--- src/rtl/approx_add_pipe.sv ---
// Pipelined unsigned adder with per-beat selectable low-part approximation (LOA / truncation).
// One carry segment per stage; a single global advance stalls every stage together.
module approx_add_pipe #(
  parameter int unsigned W   = 8,
  parameter int unsigned SEG = 4
) (
  input  logic                   clk,
  input  logic                   rst_n,
  input  logic                   in_valid,
  output logic                   in_ready,
  input  logic [W-1:0]           in_a,
  input  logic [W-1:0]           in_b,
  input  logic [1:0]             in_mode,
  input  logic [$clog2(W+1)-1:0] in_k,
  output logic                   out_valid,
  input  logic                   out_ready,
  output logic [W:0]             out_sum
);

  localparam int unsigned NSEG = (W + SEG - 1) / SEG;

  typedef enum logic [1:0] {
    ModeExact = 2'd0,
    ModeLoa   = 2'd1,
    ModeTrunc = 2'd2,
    ModeRsvd  = 2'd3
  } mode_e;

  logic              adv;
  logic              approx;
  logic              c_inj;
  int unsigned       ke_i;
  logic [W-1:0]      pa, pb, force_lo;

  logic [NSEG-1:0]   v_q, v_d;
  logic              c_q   [NSEG];
  logic              c_d   [NSEG];
  logic [W-1:0]      a_q   [NSEG];
  logic [W-1:0]      a_d   [NSEG];
  logic [W-1:0]      b_q   [NSEG];
  logic [W-1:0]      b_d   [NSEG];
  logic [W-1:0]      lo_q  [NSEG];
  logic [W-1:0]      lo_d  [NSEG];
  logic [W:0]        sum_q [NSEG];
  logic [W:0]        sum_d [NSEG];

  assign adv       = !v_q[NSEG-1] | out_ready;
  assign in_ready  = adv;
  assign out_valid = v_q[NSEG-1];
  assign out_sum   = sum_q[NSEG-1];

  // Operand conditioning: bits below ke are cleared, bit ke-1 of both operands carries c_inj so
  // the exact adder produces 0 there and ripples c_inj into bit ke.
  always_comb begin
    ke_i     = (32'(in_k) > W - 1) ? W - 1 : 32'(in_k);
    approx   = ((in_mode == ModeLoa) || (in_mode == ModeTrunc)) && (ke_i != 0);
    c_inj    = 1'b0;
    pa       = in_a;
    pb       = in_b;
    force_lo = '0;
    for (int unsigned i = 0; i < W; i++) begin
      if (approx && (i < ke_i)) begin
        pa[i] = 1'b0;
        pb[i] = 1'b0;
        if (i == ke_i - 1) begin
          c_inj = in_a[i] & in_b[i];
          pa[i] = c_inj;
          pb[i] = c_inj;
        end
        force_lo[i] = (in_mode == ModeLoa) ? (in_a[i] | in_b[i]) : (i == ke_i - 1);
      end
    end
  end

  always_comb begin : p_stages
    logic        carry;
    logic [W-1:0] a_t, b_t, lo_t;
    logic [W:0]   s_t;
    int unsigned  prev;
    for (int unsigned s = 0; s < NSEG; s++) begin
      prev   = (s == 0) ? 0 : s - 1;
      carry  = (s == 0) ? 1'b0 : c_q[prev];
      a_t    = (s == 0) ? pa : a_q[prev];
      b_t    = (s == 0) ? pb : b_q[prev];
      lo_t   = (s == 0) ? force_lo : lo_q[prev];
      s_t    = (s == 0) ? '0 : sum_q[prev];
      v_d[s] = (s == 0) ? in_valid : v_q[prev];
      for (int unsigned i = 0; i < W; i++) begin
        if (i / SEG == s) begin
          s_t[i] = a_t[i] ^ b_t[i] ^ carry;
          carry  = (a_t[i] & b_t[i]) | (carry & (a_t[i] | b_t[i]));
        end
      end
      // Low bits of the exact sum are zero below ke, so OR-ing applies the forced pattern.
      if (s == NSEG - 1) begin
        s_t[W]     = carry;
        s_t[W-1:0] = s_t[W-1:0] | lo_t;
      end
      sum_d[s] = s_t;
      c_d[s]   = carry;
      a_d[s]   = a_t;
      b_d[s]   = b_t;
      lo_d[s]  = lo_t;
    end
  end

  always_ff @(posedge clk or negedge rst_n) begin
    if (!rst_n) begin
      v_q <= '0;
      for (int unsigned s = 0; s < NSEG; s++) begin
        c_q[s]   <= 1'b0;
        a_q[s]   <= '0;
        b_q[s]   <= '0;
        lo_q[s]  <= '0;
        sum_q[s] <= '0;
      end
    end else if (adv) begin
      v_q <= v_d;
      for (int unsigned s = 0; s < NSEG; s++) begin
        c_q[s]   <= c_d[s];
        a_q[s]   <= a_d[s];
        b_q[s]   <= b_d[s];
        lo_q[s]  <= lo_d[s];
        sum_q[s] <= sum_d[s];
      end
    end
  end

endmodule

--- config.mk ---
export PLATFORM = ihp-sg13g2
export DESIGN_NAME = approx_add_pipe
export DESIGN_NICKNAME = d
export VERILOG_FILES = /design/src/rtl/approx_add_pipe.sv
export SDC_FILE = /design/constraint.sdc
export NUM_CORES = 1
export LEC_CHECK = 0
export BUFFER_PORTS_ARGS = -buffer_cell sg13g2_buf_2
export CAP_MARGIN = 20
export CORE_MARGIN = 25
export CORE_UTILIZATION = 53
export CTS_CLUSTER_DIAMETER = 50
export DETAILED_ROUTE_END_ITERATION = 12
export GPL_ROUTABILITY_DRIVEN = 1
export GPL_TIMING_DRIVEN = 0
export PLACE_DENSITY_LB_ADDON = 0.2
export RECOVER_POWER = 50
export SYNTH_ARGS = -nofsm -noshare
export SYNTH_HDL_FRONTEND = slang
export SYNTH_SLANG_ARGS = --single-unit
--- constraint.sdc ---
create_clock -name clk -period 1.82 [get_ports clk]
set_clock_uncertainty 0.05 [all_clocks]
set_input_delay 0.182 -clock clk [delete_from_list [all_inputs] [get_ports clk]]
set_output_delay 0.182 -clock clk [all_outputs]
set_load 0.05 [all_outputs]
==> results.md, run 1 <==
- Status: completed
- Routed WL: 6770 um
- Worst-margin pin slew: 0.308 ns
- Die H: 130 um
- Ports: 37
- DRT Pass-1 Iters: 4
- Post-route worst setup slack: 0.316 ns
- Total Neg Setup Slack: 0 ns
- Synth warn: 1
- DRC viols: 0
- Routed vias/inst: 6.14
- CTS-repair resized insts: 0
- Site row count: 20
- Largest net degree at the start of global routing: 9
- Max VDD drop: 3450 uV
- First-pass GRT wire length: 11000 um
- Critical Path End Type: output pin
- Most common cell after layout, fill and taps aside: buf_1
- Pre-CTS WS: 0.361 ns
- Mapped Nets: 254
- Gr usage total: 0.0566
- Post-synthesis instance area: 3390 sq um
- Die Span X: 130 um
- WS Path Type: reg2out
- Tap cell count: 0
- Hold Buf Count CTS: 0
- Syn avg cell area: 14.9 sq um
- Cell area after layout: 3930 sq um
- Total die area: 16900 sq um
- Leakage: 144 nW
- Layout area overhead: 15.9%
- Top sig layer: Metal4
- Vias after detailed routing: 1761
- Routed wl Metal4: 90 um
- Cts bufs inserted: 9
- Number of buffers added on ports: 36
- H-tree Lvls: 3
- Seq/Total Area, Yosys: 0.448
- Synth area leader: dfrbpq_1
- Worst endpoint data arrival time: 1.27 ns
- Final hold violation count: 0
- Root buf cell: buf_4
- DR iter-0 viols: 87
- RSZ-0062 raised after global routing: no
- P per Cell Area: 491 nW/um^2
- Tmin final: 1.50 ns
- Per-cell routed wire length: 23.6 um
- CTS Sinks: 31
- Final ANT Viol Nets: 0
- Clk buf depth: 2
- Final Cycle Share: 0.826
- Overall power: 1.93 mW
- Slew Viols, Final: 0
- DP Area: 3810 sq um
- Post-CTS Setup Inserts: 0
- Antenna Cells: 0
- CTS tree: done
- Antenna violations before repair: 0
- Core area: 5990 sq um
- FMAX: 665 MHz
- WL Metal3: 3260 um
- Wire length on Metal2: 3430 um
- Slew HR: 0.877
- Grt total ovfl: 0
- Initial core utilization: 0.566
- Worst-Skew Late Latency: 0.21 ns
- Max-cap viol count: 0
- R2R Setup Slk: 0.39 ns
- RD Place Congestion: 0.488
- Commonest cells after routing, fill and taps aside: 38 x buf_1, 31 x dfrbpq_1, 26 x buf_2
- Fin nets: 314
- Synth top area cells: dfrbpq_1 45%, o21ai_1 5.1%, nand2_1 4.5%
- Worst-path maximum fanout: 8
- Startpoint Class: register
- Setup Viol. Count Final: 0
- Yosys reg bits: 31
- Max-fanout violation count: 0
- Post-Syn Instances: 228
- DP HPWL: 5390 um
- Unique cell type count in the Yosys netlist: 26
- WP data required: 1.59 ns
- Worst Hold Class: in2reg
- Number of global-route vias before repair: 1871
- Post-synth top area share: 0.448
- Share of cells above drive strength 1: 0.129
- Clock-pin slew on the worst setup and hold paths: 0.04 ns
## per-stage QoR
| step | hold WS, ns | util | std cells |
|---|---|---|---|
| 2_1_floorplan | 0.210 | - | 228 |
| 3_3_place_gp | 0.222 | 0.621 | 264 |
| 3_5_place_dp | 0.230 | 0.637 | 277 |
| 4_1_cts | 0.0909 | 0.659 | 287 |
| 5_1_grt | 0.0831 | 0.656 | 287 |
| 6_report | 0.0980 | 0.656 | 287 |
## sequential cells by signal, summed over array words and instances (netlist names)
register       cells
p_stages.a_t       4
p_stages.b_t       4
v_q                2
out_sum            9
sum_q              4
c_q                1
p_stages.lo_t      7
## report_power, final
part	internal (mW)	switching, mW
Sequential	1.08	0.0467
Combinational	0.174	0.295
Clock	0.182	0.154
Total	1.43	0.496
## routing by layer
metal   up-vias  global-route usage
Metal1      936                   -
Metal2      801               0.138
Metal3       24              0.0936
Metal4        0                   0
Metal5        -                   0
## synth_stat cells (all sizes together)
master / count
nand4: 5
nand2b: 4
or3: 1
o21ai: 19
and2: 5
a21o: 9
inv: 15
nor4: 7
or2: 13
nor3: 16
buf: 15
nand3b: 1
a22oi: 6
dfrbpq: 31
and3: 1
and4: 1
xnor2: 5
nor2: 15
nand2: 21
xor2: 7
a221oi: 5
a21oi: 16
nand3: 2
mux2: 6
nor2b: 2
## final cells by class
class / instances / area, sq um
Buffer: 15 / 109
Clock buffer: 9 / 131
Clock inverter: 1 / 5.44
Fill cell: 330 / 2060
Inverter: 15 / 81.6
Multi-Input combinational cell: 167 / 1680
Sequential cell: 31 / 1520
Timing Repair Buffer: 49 / 403
## worst max-delay path: stages, from the launching register on
cell	delay, ns
dfrbpq_1	0.19
nor2b_1	0.11
buf_1	0.10
buf_1	0.17
inv_1	0.19
buf_1	0.15
buf_2	0.16
## worst paths after layout
path                       cells past startpoint                          end                   start
min in group asynchronous                      2           v_q[0]$_DFFE_PN0P_                   rst_n
min                                            3  p_stages.a_t[4]$_DFFE_PN0P_                 in_a[4]
max                                            6                     in_ready      v_q[1]$_DFFE_PN0P_
max in group asynchronous                      4       out_sum[8]$_DFFE_PN0P_                   rst_n
max reg2reg                                    7       out_sum[6]$_DFFE_PN0P_      v_q[1]$_DFFE_PN0P_
min reg2reg                                    2       out_sum[2]$_DFFE_PN0P_  out_sum[2]$_DFFE_PN0P_
## kinds of logic (layout without fill, tap and decap cells)
logic type,count (synthesis),count (layout),synth area share
compound gates,55,55,0.168
xor+xnor,12,12,0.0514
buf+inv,30,89,0.0562
flops,31,31,0.448
mux,6,6,0.0321
simple gates,94,94,0.245
No activity file was read; power rests on OpenSTA's default activity.
==> inputs of run 2 (changes only) <==
clock period = 1.5 ns   (was 1.82 ns; I/O delays follow)
==> results.md, run 2 (synthesized netlist as in run 1, its figures left out) <==
- P per Cell Area: 596 nW/um^2
- Vias after detailed routing: 1741
- Depth of the most critical reg-to-reg path: 7
- Post-route worst setup slack: 0.157 ns
- Layout area overhead: 16.0%
- Max-cap viol count: 0
- Worst path cell trace: nor2b_1, buf_1, buf_2, inv_2, buf_1, buf_2
- Combinational fraction of design power: 0.243
- DRC viols: 0
- Worst-margin pin slew: 0.308 ns
- Net Sw Frac: 0.258
- Number of global-route vias before repair: 1871
- CTS Sinks: 31
- Clk buf depth: 2
- R2R Setup Slk: 0.20 ns
- Core area: 5990 sq um
- DR iter-0 viols: 84
- Gr usage total: 0.0566
- Largest net degree at the start of global routing: 9
- Hold Crit Start: in_a[4]
- Cts bufs inserted: 9
- First-pass GRT wire length: 11000 um
- FMAX: 745 MHz
- Clock-pin slew on the worst setup and hold paths: 0.04 ns
- Routed WL: 6760 um
- Worst endpoint data arrival time: 1.14 ns
- Slew Viols, Final: 0
- WS Path Type: reg2out
- Slew HR: 0.877
- DP HPWL: 5390 um
- Worst-path maximum fanout: 8
- Total die area: 16900 sq um
- Clock power share: 0.175
- Ports: 37
- Slowest-stage cell, CP: dfrbpq_1
- Multi-input gate area: 1680 sq um
- Total Neg Setup Slack: 0 ns
- Seq pwr share: 0.582
- Placed cell count: 277
- Sequential cell area: 1520 sq um
- DRT Pass-1 Iters: 4
- Antenna violations before repair: 0
- Final hold violation count: 0
- Worst hold slack: 0.0642 ns
- Per-cell routed wire length: 23.5 um
- WP data required: 1.30 ns
- Routed vias/inst: 6.07
- Pint: 1.74 mW
- Root buf cell: buf_4
- Cell area after layout: 3930 sq um
- Startpoint Class: register
- RD Place Congestion: 0.488
- DP Area: 3810 sq um
- Max-fanout violation count: 0
- Site row count: 20
- Die H: 130 um
- Share of cells above drive strength 1: 0.136
- Antenna Cells: 0
- Most common cell after layout, fill and taps aside: buf_1
- WHS Path Cells: 3
- Number of buffers added on ports: 36
- Post-layout util: 0.657
- Tap cell count: 0
- Die Span X: 130 um
- Tmin final: 1.34 ns
- Largest register FFs: 9
- CP peak stage delay: 0.19 ns
- Total net switching power: 0.604 mW
- Pre-CTS WS: 0.0733 ns
- Worst r2r src: v_q[1]$_DFFE_PN0P_
- Post-CTS Setup Inserts: 0
- Grt total ovfl: 0
- Non-Filler Instances: 287
- Final Cycle Share: 0.895
- Overall power: 2.35 mW
- Fin nets: 314
- Final ANT Viol Nets: 0
- Critical Path End Type: output pin
- Initial core utilization: 0.566
- RSZ-0062 raised after global routing: no
- Worst Hold Class: in2reg
- Commonest cells after routing, fill and taps aside: 37 x buf_1, 31 x dfrbpq_1, 27 x buf_2
- Setup Viol. Count Final: 0
- # fillers: 329
- Leakage: 144 nW
- Status: completed
- Worst Setup SP: v_q[1]$_DFFE_PN0P_
- CTS tree: done
- H-tree Lvls: 3
- Worst-Skew Late Latency: 0.22 ns
- Max VDD drop: 4180 uV
run 2: cell types whose count changed in the layout (fill, tap and decap cells not counted):
cell / delta
buf_1: -1
buf_2: +1
inv_2: +1
inv_1: -1
run 2: path summary, 6_finish.rpt:
kind,end
worst max-delay path,in_ready
worst min-delay path,p_stages.a_t[4]$_DFFE_PN0P_
worst max register to register,out_sum[6]$_DFFE_PN0P_
worst min register to register,out_sum[2]$_DFFE_PN0P_
max in group asynchronous,out_sum[8]$_DFFE_PN0P_
min in group asynchronous,v_q[0]$_DFFE_PN0P_
run 2: power groups by stage:
| stage | logic, mW | registers (mW) | clock network [mW] |
|---|---|---|---|
| floorplan | 0.410 | 1.37 | 0 |
| global placement | 0.573 | 1.37 | 0 |
| detailed placement | 0.593 | 1.38 | 0 |
| CTS | 0.595 | 1.37 | 0.412 |
| global route | 0.628 | 1.38 | 0.450 |
| finish | 0.570 | 1.37 | 0.411 |
run 2: critical path: cells and delay by family, from the launching register on:
| family | cells | cell delay (ns) |
|---|---|---|
| buffers and inverters | 5 | 0.63 |
| and+or+nand+nor | 1 | 0.11 |
| DFF | 1 | 0.19 |
run 2: routing by layer:
metal | routed length (um) | global-route usage | up-vias
Metal1 | - | - | 934
Metal2 | 3480 | 0.138 | 792
Metal3 | 3220 | 0.0936 | 15
Metal4 | 56 | 0 | 0
Metal5 | 0 | 0 | -
run 2: timing repair:
action,in CTS,in global routing
hold buffers,0,0
endpoints found under the hold margin,0,0
endpoints found under the setup margin,0,6
resized for setup,0,2
run 2: final cells by class:
type,instances,share of cell area
timing repair buffer,49,0.103
sequential,31,0.386
clock buffer,9,0.0332
clock inverter,1,0.00138
inverter,15,0.0212
multi-input combinational,167,0.428
buffer,15,0.0277
==> inputs of run 3 (changes only) <==
SETUP_SLACK_MARGIN = 0.3   (was not set)
==> results.md, run 3 (synthesized netlist as in run 1, its figures left out) <==
- Die H: 130 um
- DRC viols: 0
- Ports: 37
- Worst r2r src: v_q[1]$_DFFE_PN0P_
- Per-cell routed wire length: 23.7 um
- Most common cell after layout, fill and taps aside: buf_1
- Hold Crit Start: in_a[4]
- RD Place Congestion: 0.496
- Top sig layer: Metal4
- Grt total ovfl: 0
- DR iter-0 viols: 83
- P per Cell Area: 589 nW/um^2
- Tap cell count: 0
- Initial core utilization: 0.566
- Worst Hold Class: in2reg
- Clk buf depth: 2
- WHS Path Cells: 3
- Worst-Skew Late Latency: 0.22 ns
- Share of cells above drive strength 1: 0.164
- Max VDD drop: 4300 uV
- # fillers: 328
- WP data required: 1.54 ns
- DRT Pass-1 Iters: 4
- WP buf/inv: 5
- H-tree Lvls: 3
- Hold Buf Count CTS: 0
- Largest register FFs: 9
- Number of global-route vias before repair: 1812
- Routed wl Metal4: 146 um
- Clock-pin slew on the worst setup and hold paths: 0.04 ns
- Site row count: 20
- Antenna violations before repair: 0
- Total Neg Setup Slack: 0 ns
- Number of buffers added on ports: 36
- Slowest-stage cell, CP: buf_1
- Routed vias/inst: 5.98
- Worst-margin pin slew: 0.302 ns
- Slew HR: 0.880
- Core area: 5990 sq um
- Commonest cells after routing, fill and taps aside: 40 x buf_1, 31 x buf_2, 30 x dfrbpq_1
- R2R Setup Slk: 0.34 ns
- Routed WL: 7080 um
- Final Cycle Share: 0.771
- WL Metal3: 3300 um
- Final hold violation count: 0
- Worst path cell trace: nor2b_1, buf_2, buf_8, buf_8, buf_1, buf_1, nor3_1, a21oi_1
- Critical Path End Type: register
- Root buf cell: buf_4
- RSZ-0062 raised after global routing: yes
- Leakage: 130 nW
- CP peak stage delay: 0.20 ns
- Gr usage total: 0.0564
- Antenna Cells: 0
- Fin nets: 320
- Slew Viols, Final: 0
- Max-fanout violation count: 0
- Final ANT Viol Nets: 0
- Max-cap viol count: 0
- Worst-path maximum fanout: 8
- CTS Sinks: 31
- CTS tree: done
- Worst endpoint data arrival time: 1.20 ns
- Post-layout util: 0.699
- First-pass GRT wire length: 10900 um
- Die Span X: 130 um
- Total die area: 16900 sq um
- Min-Delay Endpoint: p_stages.a_t[4]$_DFFE_PN0P_
- WS Path Type: reg2reg
- DP HPWL: 5460 um
- Startpoint Class: register
- Wire length on Metal2: 3630 um
- FF-to-FF End: out_sum[3]$_DFFE_PN0P_
- Vias after detailed routing: 1787
- Layout area overhead: 23.5%
- Delay-heaviest family, CP: buffers and inverters
- Largest net degree at the start of global routing: 9
- Status: completed
- FMAX: 864 MHz
- Depth of the most critical reg-to-reg path: 8
- Tmin final: 1.16 ns
- Setup Viol. Count Final: 0
- Cts bufs inserted: 9
## run 3: how the worst max path moves through the flow
stage | cells past startpoint | startpoint | end
2_1_floorplan | 5 | v_q[1]$_DFFE_PN0P_ | out_sum[6]$_DFFE_PN0P_
3_3_place_gp | 6 | in_k[3] | c_q[1]$_DFFE_PN0P_
3_5_place_dp | 7 | in_k[3] | c_q[1]$_DFFE_PN0P_
4_1_cts | 7 | v_q[1]$_DFFE_PN0P_ | in_ready
5_1_grt | 8 | v_q[1]$_DFFE_PN0P_ | out_sum[3]$_DFFE_PN0P_
6_report | 8 | v_q[1]$_DFFE_PN0P_ | out_sum[3]$_DFFE_PN0P_
## run 3: routing by layer
layer	global-route usage	vias up
Metal5	0	-
Metal4	0	0
Metal3	0.0946	32
Metal2	0.135	801
Metal1	-	954
## run 3: repair_timing
item                                    in CTS  in global routing
resized for setup                           13                  3
endpoints found under the setup margin      23                  6
pin swaps                                    0                  1
endpoints found under the hold margin        0                  0
setup buffers                                1                  6
cloned                                       0                  0
## run 3: power by group
group          internal [mW]  switching (mW)
clock                  0.266           0.201
combinational          0.262           0.371
sequential              1.31          0.0583
## run 3: per-stage QoR
step / area (sq um) / setup WS (ns) / hold slack [ns] / cells / total power [mW]
finish: 4190 / 0.343 / 0.0628 / 299 / 2.47
floorplan: 3390 / 0.355 / 0.197 / 228 / 1.78
global placement: 3720 / 0.186 / 0.223 / 264 / 1.95
CTS: 4090 / 0.309 / 0.0510 / 293 / 2.47
global route: 4190 / 0.273 / 0.0446 / 299 / 2.59
detailed placement: 3810 / 0.0794 / 0.226 / 276 / 1.97
## run 3: area by class of cell
class	count	area, sq um	area share
clock inverters	1	5.44	0.00130
plain buffers	15	149	0.0355
repair buffers	55	562	0.134
inverters	15	94.3	0.0225
multi-input cells	167	1680	0.402
flip-flops and latches	31	1520	0.363
clock buffers	15	174	0.0416
## run 3: worst reg2reg max path, delay by kind of cell (launching register included)
family / cells / stage delay (ns)
buf+inv: 5 / 0.55
simple gates: 2 / 0.18
flops: 1 / 0.19
compound gates: 1 / 0.06
